This design was run with a modified .lib file in place of the original IHP SG13G2 PDK's. Gate delays, capacitances and power were changed (see the excerpt below), so these are not the results of the original IHP SG13G2. The PDK's .lef, .gds and wire RC files are unchanged.

### src/rtl/eth_stream_arbiter.sv
// eth_stream_arbiter
//
// Round-robin arbiter that merges the per-channel AXI-to-stream sources
// (AW, W, B, AR, R) into one AXI4-Stream master feeding the Ethernet framer.
// One source is granted at a time and the grant is held for the whole packet.
// Accepted beats go through a 2-entry output FIFO whose head drives m_axis_*.
//
// Optional feature (macro ETH_STREAM_ARB_HEADER_EN):
//   Each grant first pushes a header beat {zero pad, seq[15:0], grant index}
//   (extra HDR state). A timeout release after a header pushes one
//   zero-data padding beat with tlast=1 so downstream framing stays closed.
//   When the macro is undefined there is no HDR state and no seq counter.
//
// Ports:
//   clk              rising-edge clock
//   reset            synchronous active-high reset
//   src_valid        per-source beat available
//   src_in_progress  per-source: packet continues after the current beat
//   src_data         per-source beat, source i at [i*DATA_WIDTH +: DATA_WIDTH]
//   src_ready        per-source ready, at most one bit set
//   m_axis_tdata     output beat
//   m_axis_tvalid    output beat valid
//   m_axis_tready    downstream ready
//   m_axis_tlast     last beat of packet
//   m_axis_tuser     index of the source that produced the beat

module eth_stream_arbiter #(
   parameter int NUM_SRC      = 5,
   parameter int DATA_WIDTH   = 128,
   parameter int SRC_ID_WIDTH = 3,
   parameter int IDLE_TIMEOUT = 255
) (
   input  logic                          clk,
   input  logic                          reset,
   input  logic [NUM_SRC-1:0]            src_valid,
   input  logic [NUM_SRC-1:0]            src_in_progress,
   input  logic [NUM_SRC*DATA_WIDTH-1:0] src_data,
   output logic [NUM_SRC-1:0]            src_ready,
   output logic [DATA_WIDTH-1:0]         m_axis_tdata,
   output logic                          m_axis_tvalid,
   input  logic                          m_axis_tready,
   output logic                          m_axis_tlast,
   output logic [SRC_ID_WIDTH-1:0]       m_axis_tuser
);

   localparam int FIFO_W = DATA_WIDTH + 1 + SRC_ID_WIDTH;

`ifdef ETH_STREAM_ARB_HEADER_EN
   typedef enum logic [1:0] {IDLE = 2'd0, GRANT = 2'd1, HDR = 2'd2} state_t;
`else
   typedef enum logic [0:0] {IDLE = 1'b0, GRANT = 1'b1} state_t;
`endif

   state_t                  state_q, state_d;
   logic [SRC_ID_WIDTH-1:0] grant_q, grant_d;
   logic [SRC_ID_WIDTH-1:0] ptr_q, ptr_d;
   logic [15:0]             idle_cnt_q, idle_cnt_d;
`ifdef ETH_STREAM_ARB_HEADER_EN
   logic [15:0]             seq_q, seq_d;
`endif

   logic [FIFO_W-1:0]       fifo_mem [2];
   logic                    wr_ptr_q, rd_ptr_q;
   logic [1:0]              count_q;

   logic                    fifo_space;
   logic                    pop;
   logic                    push;
   logic [DATA_WIDTH-1:0]   push_data;
   logic                    push_last;
   logic [SRC_ID_WIDTH-1:0] push_user;

   logic                    sel_valid;
   logic                    sel_inprog;
   logic [DATA_WIDTH-1:0]   sel_data;
   logic                    accept;

   logic                    found;
   logic [SRC_ID_WIDTH-1:0] pick;
   logic [SRC_ID_WIDTH-1:0] cand;

   // Ready depends only on registered state, so there is no combinational
   // path from m_axis_tready to src_ready.
   assign fifo_space = (count_q != 2'd2);
   assign pop        = (count_q != 2'd0) && m_axis_tready;

   assign sel_valid  = src_valid[grant_q];
   assign sel_inprog = src_in_progress[grant_q];
   assign sel_data   = src_data[int'(grant_q)*DATA_WIDTH +: DATA_WIDTH];
   assign accept     = (state_q == GRANT) && fifo_space && sel_valid;

   always_comb begin
      src_ready = '0;
      if ((state_q == GRANT) && fifo_space) begin
         src_ready[grant_q] = 1'b1;
      end
   end

   // Round-robin search: first requesting source after ptr, with wrap.
   always_comb begin
      found = 1'b0;
      pick  = ptr_q;
      cand  = ptr_q;
      for (int i = 1; i <= NUM_SRC; i++) begin
         cand = SRC_ID_WIDTH'((int'(ptr_q) + i) % NUM_SRC);
         if (!found && src_valid[cand]) begin
            found = 1'b1;
            pick  = cand;
         end
      end
   end

   always_comb begin
      state_d    = state_q;
      grant_d    = grant_q;
      ptr_d      = ptr_q;
      idle_cnt_d = idle_cnt_q;
      push       = 1'b0;
      push_data  = '0;
      push_last  = 1'b0;
      push_user  = grant_q;
`ifdef ETH_STREAM_ARB_HEADER_EN
      seq_d      = seq_q;
`endif
      case (state_q)
         IDLE: begin
            if (found) begin
               grant_d    = pick;
               idle_cnt_d = '0;
`ifdef ETH_STREAM_ARB_HEADER_EN
               state_d    = HDR;
`else
               state_d    = GRANT;
`endif
            end
         end
`ifdef ETH_STREAM_ARB_HEADER_EN
         HDR: begin
            if (fifo_space) begin
               push                                = 1'b1;
               push_data[SRC_ID_WIDTH-1:0]         = grant_q;
               push_data[SRC_ID_WIDTH +: 16]       = seq_q;
               seq_d                               = seq_q + 16'd1;
               state_d                             = GRANT;
            end
         end
`endif
         GRANT: begin
            if (accept) begin
               push       = 1'b1;
               push_data  = sel_data;
               push_last  = !sel_inprog;
               idle_cnt_d = '0;
               if (!sel_inprog) begin
                  ptr_d   = grant_q;
                  state_d = IDLE;
               end
            end else if (!sel_inprog) begin
               if (idle_cnt_q == 16'(IDLE_TIMEOUT - 1)) begin
`ifdef ETH_STREAM_ARB_HEADER_EN
                  // The header already opened a frame; close it with a pad
                  // beat, waiting for FIFO space if necessary.
                  if (fifo_space) begin
                     push      = 1'b1;
                     push_last = 1'b1;
                     ptr_d     = grant_q;
                     state_d   = IDLE;
                  end
`else
                  ptr_d   = grant_q;
                  state_d = IDLE;
`endif
               end else begin
                  idle_cnt_d = idle_cnt_q + 16'd1;
               end
            end
         end
         default: state_d = IDLE;
      endcase
   end

   always_ff @(posedge clk) begin
      if (reset) begin
         state_q     <= IDLE;
         grant_q     <= '0;
         ptr_q       <= SRC_ID_WIDTH'(NUM_SRC - 1);
         idle_cnt_q  <= '0;
         wr_ptr_q    <= 1'b0;
         rd_ptr_q    <= 1'b0;
         count_q     <= 2'd0;
         fifo_mem[0] <= '0;
         fifo_mem[1] <= '0;
`ifdef ETH_STREAM_ARB_HEADER_EN
         seq_q       <= '0;
`endif
      end else begin
         state_q    <= state_d;
         grant_q    <= grant_d;
         ptr_q      <= ptr_d;
         idle_cnt_q <= idle_cnt_d;
`ifdef ETH_STREAM_ARB_HEADER_EN
         seq_q      <= seq_d;
`endif
         if (push) begin
            fifo_mem[wr_ptr_q] <= {push_data, push_last, push_user};
            wr_ptr_q           <= ~wr_ptr_q;
         end
         if (pop) begin
            rd_ptr_q <= ~rd_ptr_q;
         end
         if (push && !pop) begin
            count_q <= count_q + 2'd1;
         end else if (!push && pop) begin
            count_q <= count_q - 2'd1;
         end
      end
   end

   // FIFO head drives the stream outputs.
   assign {m_axis_tdata, m_axis_tlast, m_axis_tuser} = fifo_mem[rd_ptr_q];
   assign m_axis_tvalid = (count_q != 2'd0);

endmodule

### config.mk
export PLATFORM = ihp-sg13g2
export DESIGN_NAME = eth_stream_arbiter
export DESIGN_NICKNAME = d
export VERILOG_FILES = /design/src/rtl/eth_stream_arbiter.sv
export SDC_FILE = /design/constraint.sdc
export NUM_CORES = 1
export LEC_CHECK = 0
export BUFFER_PORTS_ARGS = -buffer_cell sg13g2_buf_2
export CORE_MARGIN = 30
export CORE_UTILIZATION = 35
export DETAILED_ROUTE_END_ITERATION = 6
export GPL_ROUTABILITY_DRIVEN = 0
export LIB_FILES = /design/modified/sg13g2_stdcell_typ_1p20V_25C.lib
export SLEW_MARGIN = 30
export SYNTH_ARGS = -nofsm -noshare
export SYNTH_HDL_FRONTEND = slang
export SYNTH_SLANG_ARGS = --single-unit
### constraint.sdc
create_clock -name clk -period 1.47 [get_ports clk]
set_input_delay 0.147 -clock clk [delete_from_list [all_inputs] [get_ports clk]]
set_output_delay 0.147 -clock clk [all_outputs]
set_load 0.005 [all_outputs]
### ihp-sg13g2_excerpts/config.mk
# From ihp-sg13g2/config.mk (excerpt)
# The design's config.mk overrides what is set with ?=.
export DONT_USE_CELLS += \
sg13g2_lgcp_1 \
sg13g2_sighold \
sg13g2_slgcp_1 \
sg13g2_dfrbp_2
export CORE_MARGIN ?= 17.5
export PLACE_DENSITY ?= 0.65
export MIN_ROUTING_LAYER    ?= Metal2
export MAX_ROUTING_LAYER    ?= Metal5
### ihp-sg13g2_excerpts/tech.lef
# From ihp-sg13g2/lef/sg13g2_tech.lef (excerpt)
LAYER Metal2
  TYPE ROUTING ;
  DIRECTION VERTICAL ;
  PITCH 0.48 ;
  WIDTH 0.20 ;
END Metal2
LAYER Metal3
  TYPE ROUTING ;
  DIRECTION HORIZONTAL ;
  PITCH 0.42 ;
  WIDTH 0.20 ;
END Metal3
LAYER Metal4
  TYPE ROUTING ;
  DIRECTION VERTICAL ;
  PITCH 0.48 ;
  WIDTH 0.20 ;
END Metal4
LAYER Metal5
  TYPE ROUTING ;
  DIRECTION HORIZONTAL ;
  PITCH 0.42 ;
  WIDTH 0.20 ;
END Metal5
# From ihp-sg13g2/lef/sg13g2_stdcell.lef (excerpt)
SITE CoreSite
  CLASS CORE ;
  SIZE 0.48 BY 3.78 ;
END CoreSite
### ihp-sg13g2_excerpts/setRC.tcl
# From ihp-sg13g2/setRC.tcl (excerpt)
# kohm/um and pF/um, for estimates until the routed wires are extracted.
set_layer_rc -layer Metal2 -resistance 2.53519E-03 -capacitance 1.69121E-04
set_layer_rc -layer Metal3 -resistance 1.54329E-03 -capacitance 1.82832E-04
set_layer_rc -layer Metal4 -resistance 6.31424E-04 -capacitance 1.66454E-04
set_layer_rc -layer Metal5 -resistance 6.84051E-04 -capacitance 8.57431E-05
set_wire_rc -signal -resistance 2.07259E-03 -capacitance 1.73072E-04
set_wire_rc -clock -resistance 2.48603E-03 -capacitance 1.44812E-04
### ihp-sg13g2_excerpts/modified/cells.lib
/* modified .lib (not the original values) */
/* Excerpt of the modified library that the flow read. It holds, for a selection of cell families,
   the type with the most instances after synthesis. It also covers part of the worst setup path
   after layout. Delay tables are given for some arcs of that path, cut to the rows and columns near
   its slews and loads. Where several tables fit an arc's edges, the slowest sets its delay; tables
   that set no delay on this path are left out. Further tables are examples, with their first few
   index points only. Other cells, attributes and tables are omitted. */
/* /design/modified/sg13g2_stdcell_typ_1p20V_25C.lib (modified) */
library (sg13g2_stdcell_typ_1p20V_25C) {
  delay_model : table_lookup;
  capacitive_load_unit (1,pf);
  leakage_power_unit : "1pW";
  time_unit : "1ns";
  voltage_unit : "1V";
  nom_voltage : 1.2;
  power_lut_template (POWER_7x7ds1) {
    variable_1 : input_transition_time;
    variable_2 : total_output_net_capacitance;
  }
  lu_table_template (TIMING_DELAY_7x7ds1) {
    variable_1 : input_net_transition;
    variable_2 : total_output_net_capacitance;
  }
  power_lut_template (passive_POWER_7x1ds1) {
    variable_1 : input_transition_time;
  }
  cell (sg13g2_a221oi_1) {
    area : 14.5152;
    pin (Y) {
      direction : "output";
      function : "!((A1*A2)+(B1*B2)+C1)";
      timing () {
        related_pin : "A1";
        timing_sense : negative_unate;
        timing_type : combinational;
        when : "(A2 * B1 * !B2 * !C1)";
        cell_rise (TIMING_DELAY_7x7ds1) {
          index_1 ("0.0186, 0.0966");
          index_2 ("0.001, 0.0234");
          values ( \
            "0.0758209, 0.218219", \
            "0.0959473, 0.239838" \
          );
        }
      }
    }
    pin (A1) {
      direction : "input";
      capacitance : 0.00350053;
      rise_capacitance : 0.00347067;
      fall_capacitance : 0.00353038;
    }
    pin (A2) {
      direction : "input";
      capacitance : 0.00354291;
      rise_capacitance : 0.0035999;
      fall_capacitance : 0.00348594;
    }
    pin (B1) {
      direction : "input";
      capacitance : 0.00345095;
      rise_capacitance : 0.00344113;
      fall_capacitance : 0.00346076;
    }
    pin (B2) {
      direction : "input";
      capacitance : 0.0035643;
      rise_capacitance : 0.00364059;
      fall_capacitance : 0.00348801;
    }
    pin (C1) {
      direction : "input";
      capacitance : 0.00336996;
      rise_capacitance : 0.00346138;
      fall_capacitance : 0.00327855;
    }
  }
  cell (sg13g2_a22oi_1) {
    area : 10.8486;
    cell_leakage_power : 105.537;
    pin (Y) {
      direction : "output";
      function : "!((A1*A2)+(B1*B2))";
      internal_power () {
        related_pin : "B2";
        rise_power (POWER_7x7ds1) {
          index_1 ("0.0186, 0.0966");
          index_2 ("0.001, 0.0234");
          values ( \
            "0.00171835, 0.00188061", \
            "0.00154251, 0.00173046" \
          );
        }
      }
    }
    pin (A1) {
      direction : "input";
      capacitance : 0.00366226;
      rise_capacitance : 0.00363507;
      fall_capacitance : 0.00368945;
    }
    pin (A2) {
      direction : "input";
      capacitance : 0.00365291;
      rise_capacitance : 0.00371353;
      fall_capacitance : 0.00359231;
    }
    pin (B1) {
      direction : "input";
      capacitance : 0.00358469;
      rise_capacitance : 0.00374656;
      fall_capacitance : 0.00342283;
    }
    pin (B2) {
      direction : "input";
      capacitance : 0.00355816;
      rise_capacitance : 0.00363297;
      fall_capacitance : 0.00348336;
    }
  }
  cell (sg13g2_and2_1) {
    area : 9.072;
    cell_leakage_power : 83.9421;
    pin (X) {
      direction : "output";
      function : "(A*B)";
      timing () {
        related_pin : "A";
        timing_sense : positive_unate;
        timing_type : combinational;
        cell_rise (TIMING_DELAY_7x7ds1) {
          index_1 ("0.0186, 0.0966");
          index_2 ("0.001, 0.0234");
          values ( \
            "0.0510491, 0.104013", \
            "0.0758351, 0.129549" \
          );
        }
      }
    }
    pin (A) {
      direction : "input";
      capacitance : 0.00203405;
      rise_capacitance : 0.0020355;
      fall_capacitance : 0.00203259;
    }
    pin (B) {
      direction : "input";
      capacitance : 0.0020289;
      rise_capacitance : 0.0020716;
      fall_capacitance : 0.00198619;
    }
  }
  cell (sg13g2_buf_1) {
    area : 7.2576;
    cell_leakage_power : 77.2219;
    pin (X) {
      direction : "output";
      function : "A";
      timing () {
        related_pin : "A";
        timing_sense : positive_unate;
        timing_type : combinational;
        cell_rise (TIMING_DELAY_7x7ds1) {
          index_1 ("0.174, 0.3294");
          index_2 ("0.001, 0.0234");
          values ( \
            "0.100674, 0.165656", \
            "0.128921, 0.196623" \
          );
        }
      }
    }
    pin (A) {
      direction : "input";
      capacitance : 0.00258026;
      rise_capacitance : 0.00261371;
      fall_capacitance : 0.00254682;
    }
  }
  cell (sg13g2_dfrbpq_1) {
    area : 48.9888;
    cell_leakage_power : 581.988;
    pin (Q) {
      direction : "output";
      function : "IQ";
      timing () {
        related_pin : "CLK";
        timing_sense : non_unate;
        timing_type : rising_edge;
        cell_rise (TIMING_DELAY_7x7ds1) {
          index_1 ("0.0186, 0.0966");
          index_2 ("0.0234, 0.039, 0.0648");
          values ( \
            "0.234849, 0.280764, 0.356947", \
            "0.275284, 0.321322, 0.397125" \
          );
        }
      }
    }
    pin (CLK) {
      direction : "input";
      capacitance : 0.00243732;
      rise_capacitance : 0.00261303;
      fall_capacitance : 0.00223232;
      internal_power () {
        rise_power (passive_POWER_7x1ds1) {
          index_1 ("0.0186, 0.0966");
          values ( \
            "0.0058548, 0.00565007" \
          );
        }
      }
    }
    pin (D) {
      direction : "input";
      capacitance : 0.00124927;
      rise_capacitance : 0.00124039;
      fall_capacitance : 0.00125815;
    }
    pin (RESET_B) {
      direction : "input";
      capacitance : 0.00447626;
      rise_capacitance : 0.004485;
      fall_capacitance : 0.00446897;
    }
    ff (IQ,IQN) {
      clear : "RESET_B'";
      clocked_on : "CLK";
      next_state : "D";
    }
  }
  cell (sg13g2_inv_1) {
    area : 5.4432;
    cell_leakage_power : 58.593;
    pin (Y) {
      direction : "output";
      function : "!(A)";
      timing () {
        related_pin : "A";
        timing_sense : negative_unate;
        timing_type : combinational;
        cell_rise (TIMING_DELAY_7x7ds1) {
          index_1 ("0.0186, 0.0966, 0.174");
          index_2 ("0.001, 0.0234, 0.039");
          values ( \
            "0.0115162, 0.0475423, 0.0717567", \
            "0.0223067, 0.0713322, 0.0965115", \
            "0.0276972, 0.0901768, 0.118293" \
          );
        }
      }
    }
    pin (A) {
      direction : "input";
      capacitance : 0.00249468;
      rise_capacitance : 0.0025397;
      fall_capacitance : 0.00244967;
    }
  }
  cell (sg13g2_mux2_1) {
    area : 18.144;
    cell_leakage_power : 187.218;
    pin (X) {
      direction : "output";
      function : "(!S*A0)+(S*A1)";
      timing () {
        related_pin : "A0";
        timing_sense : positive_unate;
        timing_type : combinational;
        cell_rise (TIMING_DELAY_7x7ds1) {
          index_1 ("0.0186, 0.0966, 0.174");
          index_2 ("0.001, 0.0234");
          values ( \
            "0.0474351, 0.0898365", \
            "0.068758, 0.111359", \
            "0.083268, 0.126405" \
          );
        }
      }
      internal_power () {
        related_pin : "S";
        rise_power (POWER_7x7ds1) {
          index_1 ("0.0186, 0.0966");
          index_2 ("0.001, 0.0234, 0.039");
          values ( \
            "0.00535529, 0.00557985, 0.00559607", \
            "0.0053014, 0.00551457, 0.00554903" \
          );
        }
      }
    }
    pin (A0) {
      direction : "input";
      capacitance : 0.00214102;
      rise_capacitance : 0.00217372;
      fall_capacitance : 0.00210832;
    }
    pin (A1) {
      direction : "input";
      capacitance : 0.00222115;
      rise_capacitance : 0.00225371;
      fall_capacitance : 0.00218859;
    }
    pin (S) {
      direction : "input";
      capacitance : 0.00388874;
      rise_capacitance : 0.00392437;
      fall_capacitance : 0.0038531;
    }
  }
  cell (sg13g2_nand2_1) {
    area : 7.2576;
    cell_leakage_power : 51.9972;
    pin (Y) {
      direction : "output";
      function : "!(A*B)";
    }
    pin (A) {
      direction : "input";
      capacitance : 0.00274163;
      rise_capacitance : 0.00278126;
      fall_capacitance : 0.00270201;
    }
    pin (B) {
      direction : "input";
      capacitance : 0.00282921;
      rise_capacitance : 0.00294123;
      fall_capacitance : 0.00271719;
    }
  }
  cell (sg13g2_nand2_2) {
    area : 10.8864;
    pin (Y) {
      direction : "output";
      function : "!(A*B)";
      timing () {
        related_pin : "B";
        timing_sense : negative_unate;
        timing_type : combinational;
        cell_fall (TIMING_DELAY_7x7ds1) {
          index_1 ("0.0966, 0.174");
          index_2 ("0.001, 0.0468, 0.078");
          values ( \
            "0.0453108, 0.134421, 0.187515", \
            "0.0558738, 0.159345, 0.214845" \
          );
        }
      }
    }
    pin (A) {
      direction : "input";
      capacitance : 0.00531204;
      rise_capacitance : 0.00540001;
      fall_capacitance : 0.00522408;
    }
    pin (B) {
      direction : "input";
      capacitance : 0.00542747;
      rise_capacitance : 0.00565469;
      fall_capacitance : 0.00520025;
    }
  }
  cell (sg13g2_nor2_1) {
    area : 7.2576;
    cell_leakage_power : 58.0465;
    pin (Y) {
      direction : "output";
      function : "!(A+B)";
    }
    pin (A) {
      direction : "input";
      capacitance : 0.0035576;
      rise_capacitance : 0.00352425;
      fall_capacitance : 0.00359094;
    }
    pin (B) {
      direction : "input";
      capacitance : 0.0034153;
      rise_capacitance : 0.00350154;
      fall_capacitance : 0.00332905;
    }
  }
  cell (sg13g2_nor4_1) {
    area : 10.8864;
    pin (Y) {
      direction : "output";
      function : "!(A+B+C+D)";
      timing () {
        related_pin : "D";
        timing_sense : negative_unate;
        timing_type : combinational;
        cell_fall (TIMING_DELAY_7x7ds1) {
          index_1 ("0.0186, 0.0966");
          index_2 ("0.001, 0.0234");
          values ( \
            "0.0167991, 0.0506444", \
            "0.0337542, 0.0815318" \
          );
        }
      }
    }
    pin (A) {
      direction : "input";
      capacitance : 0.0034945;
      rise_capacitance : 0.00345431;
      fall_capacitance : 0.00353468;
    }
    pin (B) {
      direction : "input";
      capacitance : 0.00351351;
      rise_capacitance : 0.00350283;
      fall_capacitance : 0.00352418;
    }
    pin (C) {
      direction : "input";
      capacitance : 0.00347763;
      rise_capacitance : 0.00349382;
      fall_capacitance : 0.00346142;
    }
    pin (D) {
      direction : "input";
      capacitance : 0.00331413;
      rise_capacitance : 0.00342162;
      fall_capacitance : 0.00320665;
    }
  }
  cell (sg13g2_o21ai_1) {
    area : 9.072;
    cell_leakage_power : 120.308;
    pin (Y) {
      direction : "output";
      function : "!((A1+A2)*B1)";
      timing () {
        related_pin : "A1";
        timing_sense : negative_unate;
        timing_type : combinational;
        cell_rise (TIMING_DELAY_7x7ds1) {
          index_1 ("0.0186, 0.0966, 0.174");
          index_2 ("0.001, 0.0234, 0.039");
          values ( \
            "0.0487943, 0.163248, 0.241618", \
            "0.0696043, 0.186903, 0.265481", \
            "0.0831353, 0.207148, 0.286013" \
          );
        }
      }
    }
    pin (A1) {
      direction : "input";
      capacitance : 0.00286582;
      rise_capacitance : 0.00294455;
      fall_capacitance : 0.00278708;
    }
    pin (A2) {
      direction : "input";
      capacitance : 0.00283951;
      rise_capacitance : 0.00299841;
      fall_capacitance : 0.00268061;
    }
    pin (B1) {
      direction : "input";
      capacitance : 0.00272819;
      rise_capacitance : 0.00280468;
      fall_capacitance : 0.00265169;
    }
  }
  cell (sg13g2_or2_1) {
    area : 9.072;
    cell_leakage_power : 80.4265;
    pin (X) {
      direction : "output";
      function : "(A+B)";
    }
    pin (A) {
      direction : "input";
      capacitance : 0.00207375;
      rise_capacitance : 0.00206581;
      fall_capacitance : 0.00208168;
    }
    pin (B) {
      direction : "input";
      capacitance : 0.00192958;
      rise_capacitance : 0.00197313;
      fall_capacitance : 0.00188603;
    }
  }
  cell (sg13g2_or4_1) {
    area : 14.5152;
    pin (X) {
      direction : "output";
      function : "(A+B+C+D)";
      timing () {
        related_pin : "D";
        timing_sense : positive_unate;
        timing_type : combinational;
        cell_fall (TIMING_DELAY_7x7ds1) {
          index_1 ("0.0186, 0.0966");
          index_2 ("0.001, 0.0234");
          values ( \
            "0.0928732, 0.15011", \
            "0.10994, 0.16741" \
          );
        }
      }
    }
    pin (A) {
      direction : "input";
      capacitance : 0.00217379;
      rise_capacitance : 0.00218486;
      fall_capacitance : 0.00216273;
    }
    pin (B) {
      direction : "input";
      capacitance : 0.00209761;
      rise_capacitance : 0.00212709;
      fall_capacitance : 0.00206813;
    }
    pin (C) {
      direction : "input";
      capacitance : 0.00207009;
      rise_capacitance : 0.00211291;
      fall_capacitance : 0.00202727;
    }
    pin (D) {
      direction : "input";
      capacitance : 0.00200112;
      rise_capacitance : 0.00208872;
      fall_capacitance : 0.00191353;
    }
  }
  cell (sg13g2_tiehi) {
    area : 7.2576;
    cell_leakage_power : 34.259;
    pin (L_HI) {
      direction : "output";
      function : "1";
    }
  }
  cell (sg13g2_xnor2_1) {
    area : 14.5152;
    cell_leakage_power : 249.302;
    pin (Y) {
      direction : "output";
      function : "!(A^B)";
      timing () {
        related_pin : "A";
        timing_sense : non_unate;
        timing_type : combinational;
        cell_rise (TIMING_DELAY_7x7ds1) {
          index_1 ("0.0186, 0.0966");
          index_2 ("0.001, 0.0234, 0.039");
          values ( \
            "0.041341, 0.141675, 0.210024", \
            "0.0622727, 0.166123, 0.234748" \
          );
        }
      }
    }
    pin (A) {
      direction : "input";
      capacitance : 0.00522826;
      rise_capacitance : 0.00525913;
      fall_capacitance : 0.0051974;
    }
    pin (B) {
      direction : "input";
      capacitance : 0.00473213;
      rise_capacitance : 0.00475194;
      fall_capacitance : 0.00471232;
    }
  }
}
Results with the modified .lib:
# [After elaboration in Yosys (flattened, before gate mapping)]
# Memories as Yosys holds them, arrays and structs flattened. A register that Yosys moved wholly into a read port is not among the register bits.
# Index checks and enable logic that the tools add are counted.
[totals] input_bits=653 n_memories=1 register_bits=27 word_cells=122 out_inout_bits=138 ram_bits=264
[memory_table] memory="fifo_mem" words=2 word_bits=132 rd=1 rd_ports_with_merged_regs=1 wr=2 line="62" rtl="logic [FIFO_W-1:0] fifo_mem [2];"
[classes] bitwise=4 n_lt_le_gt_ge=7 n_eq_ne=5 shifts=1 addsub=8 n_div=5 n_reduce_logical=24 n_mux=60
[op_table] cell="640-bit by 11-bit indexed part select with 128-bit output" n=1
[op_table] cell="128-bit 2-to-1 mux" n=2
[op_table] cell="32-bit by 4-bit remainder unit with 32-bit output, second input constant" n=5
[op_table] cell="132-bit 2-to-1 mux" n=1
[op_table] cell="132-bit OR reduction" n=1
[op_table] cell="16-bit 2-to-1 mux" n=4
[op_table] cell="16-bit case mux with 2 select lines" n=1
[op_table] cell="1-bit 2-to-1 mux" n=31
[op_table] cell="3-bit 2-to-1 mux" n=9
[op_table] cell="3-bit by 4-bit < comparator with 1-bit output, second input constant" n=6
[op_table] cell="1-bit binary-select mux with 3-bit select" n=7
[op_table] cell="16-bit by 1-bit adder with 16-bit output, second input constant" n=1
[op_table] cell="16-bit by 8-bit equality test with 1-bit output, second input constant" n=1
[op_table] cell="1-bit logical AND" n=10
[op_table] cell="3-bit by 2-bit adder with 4-bit output, second input constant" n=2
[op_table] cell="3-bit by 3-bit adder with 4-bit output, second input constant" n=2
[op_table] cell="1-bit logical NOT" n=7
[op_table] cell="3-bit AND reduction" n=2
[op_table] cell="2-bit nonzero test" n=3
[op_table] cell="5-bit 2-to-1 mux" n=1
[op_table] cell="3-bit by 1-bit adder with 4-bit output, second input constant" n=1
[op_table] cell="2-bit 2-to-1 mux" n=2
[op_table] cell="2-bit inequality test, second input constant" n=2
[op_table] cell="1-bit NOT" n=4
[op_table] cell="other kinds (8)" n=8

# [Depth between registers and ports, before layout]
[logic_depth] depth_word=19 mapped_depth=13 mapped_depth_nobuf=7

# [Least setup slack after synthesis]
# OpenSTA, ideal clock, no wires.
[synth_path] kind="register -> register" startpoint="register grant_q[2]" endpoint="memory fifo_mem[1][130] in the netlist's numbering" t_arrival_ns=1.069 path_buffers=6 stages_incl_launch_ff=14 setup_ns=0.129 period_less_slack_ns=1.198 setup_slack_ns=0.272 t_required_ns=1.341 path_cell_list="dfrbpq_1 buf_8 nor2b_2 buf_8 nand3_1 a21o_1 buf_8 nor2_1 and2_1 buf_8 buf_16 buf_8 nand2_1 o21ai_1"
[synth_lines] element="start: declaration" line="55" rtl="logic [SRC_ID_WIDTH-1:0] grant_q, grant_d;"
[synth_lines] element="start signal: assignment" line="198" rtl="grant_q <= grant_d;"
[synth_lines] element="end: declaration" line="62"

# [Worst setup path in the final report]
[layout_path] startpoint="register ptr_q[1]" endpoint="register idle_cnt_q[10]"
[layout_between] elab_chain_cells=19 elab_cells_between_ends=35 cone_classes="add/sub: 5; div: 5; eq/ne: 1; mux: 15; reduce/logical: 9"
[layout_rtl] element="start: declaration" line="56" rtl="logic [SRC_ID_WIDTH-1:0] ptr_q, ptr_d;"
[layout_rtl] element="start signal: assignment" line="186" rtl="ptr_q <= SRC_ID_WIDTH'(NUM_SRC - 1);"
[layout_rtl] element="start signal: assignment" line="199" rtl="ptr_q <= ptr_d;"
[layout_rtl] element="3-bit by 1-bit adder with 4-bit output" line="105" rtl="cand = SRC_ID_WIDTH'((int'(ptr_q) + i) % NUM_SRC);"
[layout_rtl] element="32-bit by 4-bit remainder unit with 32-bit output" line="105"
[layout_rtl] element="1-bit binary-select mux with 3-bit select" line="106" rtl="if (!found && src_valid[cand]) begin"
[layout_rtl] element="1-bit 2-to-1 mux (not written as such)" line="106"
[layout_rtl] element="1-bit 2-to-1 mux" line="106"
[layout_rtl] element="1-bit logical NOT" line="106"
[layout_rtl] element="1-bit logical AND" line="106"
[layout_rtl] element="1-bit 2-to-1 mux" line="106"
[layout_rtl] element="(+3 left out)"
[layout_rtl] element="1-bit logical NOT" line="106"
[layout_rtl] element="1-bit logical AND" line="106"
[layout_rtl] element="1-bit 2-to-1 mux" line="106"
[layout_rtl] element="1-bit logical NOT" line="106"
[layout_rtl] element="1-bit logical AND" line="106"
[layout_rtl] element="1-bit 2-to-1 mux *" line="106"
[layout_rtl] element="2-bit inequality test (no source line) *"
[layout_rtl] element="3-bit AND reduction (no source line) *"
[layout_rtl] element="end signal: assignment" line="200" rtl="idle_cnt_q <= idle_cnt_d;"
[layout_rtl] element="end: declaration" line="57" rtl="logic [15:0] idle_cnt_q, idle_cnt_d;"
# Mark *: on every way between the ends. The rest lies on a longest branch, timed or not. The select of a mux whose other input is x is not followed.
# A chain may end at the register's enable or synchronous reset.

# [Cells and area after synthesis, for the excerpt's cell types]
[synth_cell_usage] lib_cell="nand2_1" n=330 total_area_um2=2395.0
[synth_cell_usage] lib_cell="a22oi_1" n=312 total_area_um2=3384.8
[synth_cell_usage] lib_cell="dfrbpq_1" n=292 total_area_um2=14304.7
[synth_cell_usage] lib_cell="mux2_1" n=260 total_area_um2=4717.4
[synth_cell_usage] lib_cell="o21ai_1" n=204 total_area_um2=1850.7
[synth_cell_usage] lib_cell="inv_1" n=117 total_area_um2=636.9
[synth_cell_usage] lib_cell="buf_1" n=98 total_area_um2=711.2
[synth_cell_usage] lib_cell="nor2_1" n=42 total_area_um2=304.8
[synth_cell_usage] lib_cell="and2_1" n=15 total_area_um2=136.1
[synth_cell_usage] lib_cell="a221oi_1" n=14 total_area_um2=203.2
[synth_cell_usage] lib_cell="nor4_1" n=6 total_area_um2=65.3
[synth_cell_usage] lib_cell="or2_1" n=6 total_area_um2=54.4
[synth_cell_usage] lib_cell="or4_1" n=4 total_area_um2=58.1
[synth_cell_usage] lib_cell="xnor2_1" n=3 total_area_um2=43.5
[synth_cell_usage] lib_cell="nand2_2" n=2 total_area_um2=21.8
[synth_cell_usage] lib_cell="tiehi" n=1 total_area_um2=7.3
[synth_cell_usage] lib_cell="other types (21)" n=309 total_area_um2=4441.7
[synth_cell_usage] lib_cell="total" n=2015 total_area_um2=33336.9

# [Cell delays on the worst setup path of the routed design]
# Extracted parasitics: loads include the wires, and delays are computed at the effective capacitance, not at the whole load.
[layout_path_start] kind="register -> register" launch_clk_at_ns=0.2798
[layout_arcs] lib_cell="dfrbpq_1" arc="CLK to Q" edges="rise to rise" input_wire_delay_ns=0.0000 input_slew_ns=0.0255 fanout=8 load_pF=0.0432 arc_delay_ns=0.2959 t_out_ns=0.5757
[layout_arcs] lib_cell="buf_1" arc="A to X" edges="rise to rise" input_wire_delay_ns=0.0010 input_slew_ns=0.1910 fanout=5 load_pF=0.0204 arc_delay_ns=0.1603 t_out_ns=0.7370
[layout_arcs] lib_cell="nor2b_1" arc="B_N to Y" edges="rise to rise" input_wire_delay_ns=0.0001 input_slew_ns=0.0897 fanout=3 load_pF=0.0139 arc_delay_ns=0.1176 t_out_ns=0.8547
[layout_arcs] lib_cell="nor2b_1" arc="B_N to Y" edges="rise to rise" input_wire_delay_ns=0.0001 input_slew_ns=0.0881 fanout=2 load_pF=0.0083 arc_delay_ns=0.0955 t_out_ns=0.9503
[layout_arcs] lib_cell="nor4_1" arc="D to Y" edges="rise to fall" input_wire_delay_ns=0.0001 input_slew_ns=0.0575 fanout=1 load_pF=0.0044 arc_delay_ns=0.0315 t_out_ns=0.9819
[layout_arcs] lib_cell="or4_1" arc="D to X" edges="fall to fall" input_wire_delay_ns=0.0000 input_slew_ns=0.0296 fanout=3 load_pF=0.0211 arc_delay_ns=0.1465 t_out_ns=1.1285
[layout_arcs] lib_cell="nor3_2" arc="C to Y" edges="fall to rise" input_wire_delay_ns=0.0003 input_slew_ns=0.0690 fanout=4 load_pF=0.0198 arc_delay_ns=0.0976 t_out_ns=1.2264
[layout_arcs] lib_cell="nand2_2" arc="B to Y" edges="rise to fall" input_wire_delay_ns=0.0002 input_slew_ns=0.1050 fanout=3 load_pF=0.0218 arc_delay_ns=0.0875 t_out_ns=1.3140
[layout_arcs] lib_cell="buf_4" arc="A to X" edges="fall to fall" input_wire_delay_ns=0.0004 input_slew_ns=0.0645 fanout=8 load_pF=0.0445 arc_delay_ns=0.1105 t_out_ns=1.4250
[layout_arcs] lib_cell="a221oi_1" arc="A1 to Y" edges="fall to rise" input_wire_delay_ns=0.0008 input_slew_ns=0.0470 fanout=1 load_pF=0.0042 arc_delay_ns=0.1038 t_out_ns=1.5295
[layout_path_end] t_arrival_ns=1.5296 t_required_ns=1.6067 setup_slack_ns=0.0772

Results with the modified .lib:
==> load_flow_metrics.sql <==
INSERT INTO impl_metrics (metric_group, metric, value, unit) VALUES
('clock_tree', 'holdBufCountCts', '0', ''),
('cells_and_area', 'fin_nets', '3910', ''),
('floorplanning', 'floorplan.io_pins', '791', ''),
('clock_tree', 'clockRootBuffer', 'buf_16', ''),
('cells_and_area', 'final_area', '45770', 'µm²'),
('logic_synthesis', 'synth.cell_area', '33350', 'µm²'),
('floorplanning', 'die_height', '368.7', 'µm'),
('power', 'finalPower', '15870', 'µW'),
('clock_tree', 'cts-root-to-sink-buffers', '3', ''),
('route', 'avgViaCountPerCell', '5.895', ''),
('logic_synthesis', 'synth_comb_area_leader', 'multiplexers', ''),
('sta', 'worst_clock_skew', '0.004963', 'ns'),
('sta', 'fanout_violations', '0', ''),
('sta', 'endpoints_failing_setup', '0', ''),
('clock_tree', 'cts_buffers', '46', ''),
('sta', 'layout_worst_path_cycle_share', '94.75', '%'),
('global_route', 'grt_start_max_net_pins', '9', ''),
('outcome', 'run_status', 'finished clean', ''),
('sta', 'relSlewSlack', '88.36', '%'),
('logic_synthesis', 'post_synth_mux_area_share', '17.92', '%'),
('route', 'drt-total-wl', '123600', 'µm'),
('route', 'number_of_vias_in_the_routed_layout', '19210', ''),
('place', 'pre_cts_slack', '-0.04419', 'ns'),
('logic_synthesis', 'synth-xor-area-share', '0.2177', '%'),
('route', 'drt-wirelength-per-cell', '37.94', 'µm'),
('route', 'drt_first_pass_iters', '5', ''),
('route', 'route.detailed.drc', '0', ''),
('global_route', 'grt_pass1_vias', '19660', ''),
('critical_path', 'critical_path_class', 'reg2reg', ''),
('critical_path', 'setup.worst_path.end_class', 'flip-flop', ''),
('logic_synthesis', 'yosys.cell_count.top_type', 'nand2_1', ''),
('logic_synthesis', 'synth_commonest_cells', 'nand2_1 (330), a22oi_1 (312), dfrbpq_1 (292)', ''),
('route', 'detailroute.wirelength.metal3', '58610', 'µm'),
('clock_tree', 'clk_transition_reported_paths', '0.03', 'ns'),
('logic_synthesis', 'synth_area_per_cell', '16.55', 'µm²'),
('logic_synthesis', 'dominantRegCellSynth', 'dfrbpq_1', ''),
('floorplanning', 'starting_density_of_the_core', '35.34', '%'),
('place', 'placedInstanceArea', '43450', 'µm²'),
('power', 'power_density', '346.7', 'nW/µm²'),
('job', 'drv.max_cap_violation_count', '0', ''),
('floorplanning', 'taps', '0', ''),
('place', 'hpwlAfterDp', '106700', 'µm'),
('sta', 'setup_total_negative_slack', '0', 'ns'),
('logic_synthesis', 'synth-seq-area-share', '42.91', '%'),
('logic_synthesis', 'instance_count_of_the_mapped_netlist', '2015', ''),
('logic_synthesis', 'synth_largest_area_cell', 'dfrbpq_1', ''),
('clock_tree', 'cts_tree', 'built', ''),
('floorplanning', 'die-area', '135900', 'µm²'),
('global_route', 'grt_pass1_wl', '168800', 'µm'),
('sta', 'fmax', '718.0', 'MHz'),
('clock_tree', 'clock_latency_late_sink', '0.28', 'ns'),
('critical_path', 'kind_of_start_point_of_the_critical_path', 'flip-flop', ''),
('logic_synthesis', 'ys_seq_elements', '292', ''),
('logic_synthesis', 'ys.warnings.count', '1', ''),
('route', 'route.metal4.wl', '3461', 'µm'),
('cells_and_area', 'antenna_cells', '0', ''),
('route', 'drtIter0Drc', '1122', ''),
('global_route', 'track_usage', '11.31', '%'),
('sta', 'setup_ws', '0.07716', 'ns'),
('logic_synthesis', 'synth_top_cell_area_share', '42.91', '%'),
('global_route', 'initial_antenna_violation_count', '0', ''),
('floorplanning', 'placement_rows', '81', ''),
('cells_and_area', 'areaGrowthSynthToFinish', '37.24', '%'),
('critical_path', 'worstPathRequired', '1.61', 'ns'),
('sta', 'grt_setup_unrepaired', 'false', ''),
('logic_synthesis', 'post_synthesis_compound_gate_area_fraction', '17.59', '%'),
('route', 'detail-route-antenna-nets', '0', ''),
('logic_synthesis', 'synth.lib_cells_used.distinct', '37', ''),
('sta', 'slew_violations', '0', ''),
('route', 'wl_metal2', '61490', 'µm'),
('power', 'power.ir.vdd_worst', '9.965', 'mV');
[sequential cells by signal (all words and copies together) (netlist names), named ones only]
name / flops
count_q: 2
ptr_q: 3
fifo_mem: 264
wr_ptr_q: 1
grant_q: 3
idle_cnt_q: 16
rd_ptr_q: 1
state_q: 1
[cells in the final DEF, fill, tap and decap left out, types with 42 or more instances in the layout]
master    instances
a22oi_1         312
buf_1           194
buf_16           50
buf_2           868
dfrbpq_1        292
inv_1           116
mux2_1          260
nand2_1         330
nand3_1          54
nor2_1           42
o21ai_1         204
tiehi           292
[path summary, 6_finish.rpt]
path / slack, ns / to / from / depth (start not counted)
setup / recovery: 0.08 / idle_cnt_q[10] / ptr_q[1] / 9
hold / removal: 0.06 / count_q[1] / m_axis_tready / 4
hold reg to reg: 0.27 / fifo_mem[0][69] / fifo_mem[0][69] / 2
setup reg to reg: 0.08 / idle_cnt_q[10] / ptr_q[1] / 9
[layer usage]
layer | track usage (%) | up-vias | share of wire [%]
Metal1 | - | 9698 | -
Metal2 | 26.43 | 9030 | 50
Metal3 | 19.37 | 475 | 47
Metal4 | 0.07055 | 8 | 2.8
Metal5 | 0 | - | 0.060
[through the flow]
| step | cells | hold WS [ns] | util (%) |
|---|---|---|---|
| after floorplan | 2306 | 0.2502 | - |
| after global placement | 3206 | 0.2579 | 46.05 |
| after detailed placement | 3207 | 0.2613 | 46.06 |
| after CTS | 3257 | 0.002289 | 48.44 |
| after global routing | 3259 | 0.03022 | 48.51 |
| final | 3259 | 0.05947 | 48.51 |
[what timing repair did]
| action | 4_1_cts | 5_1_grt |
|---|---|---|
| gates resized for setup | 3 | 18 |
| setup buffers | 0 | 2 |
| endpoints found under the setup margin | 24 | 62 |
| cloned | 0 | 0 |
| hold endpoints to repair | 0 | 0 |
[cells by family after synthesis]
logic type,count (synthesis)
compound gates,575
simple gates,520
buf+inv,329
mux,293
flops,292
xor+xnor,5
other cells,1
[cell type report]
class | count | area, µm²
clock buffer | 49 | 2223
timing repair buffer | 1115 | 10380
multi-input combinational | 1393 | 16090
tie | 292 | 2119
sequential | 292 | 14300
inverter | 117 | 638.7
clock inverter | 1 | 10.89
fill | 5612 | 48580
[power by group]
part	total, µW	switching (µW)	internal [µW]
Clock	5650	2540	3110
Sequential	6260	173	6090
Combinational	3960	2450	1510
Total	15900	5160	10700
[critical path, cell delays in order, from the launching register on]
cell and delay (ns):
dfrbpq_1 0.30, buf_1 0.16, nor2b_1 0.12, nor2b_1 0.10
nor4_1 0.03, or4_1 0.15, nor3_2 0.10, nand2_2 0.09
buf_4 0.11, a221oi_1 0.10
(Power assumes the default switching activity.)
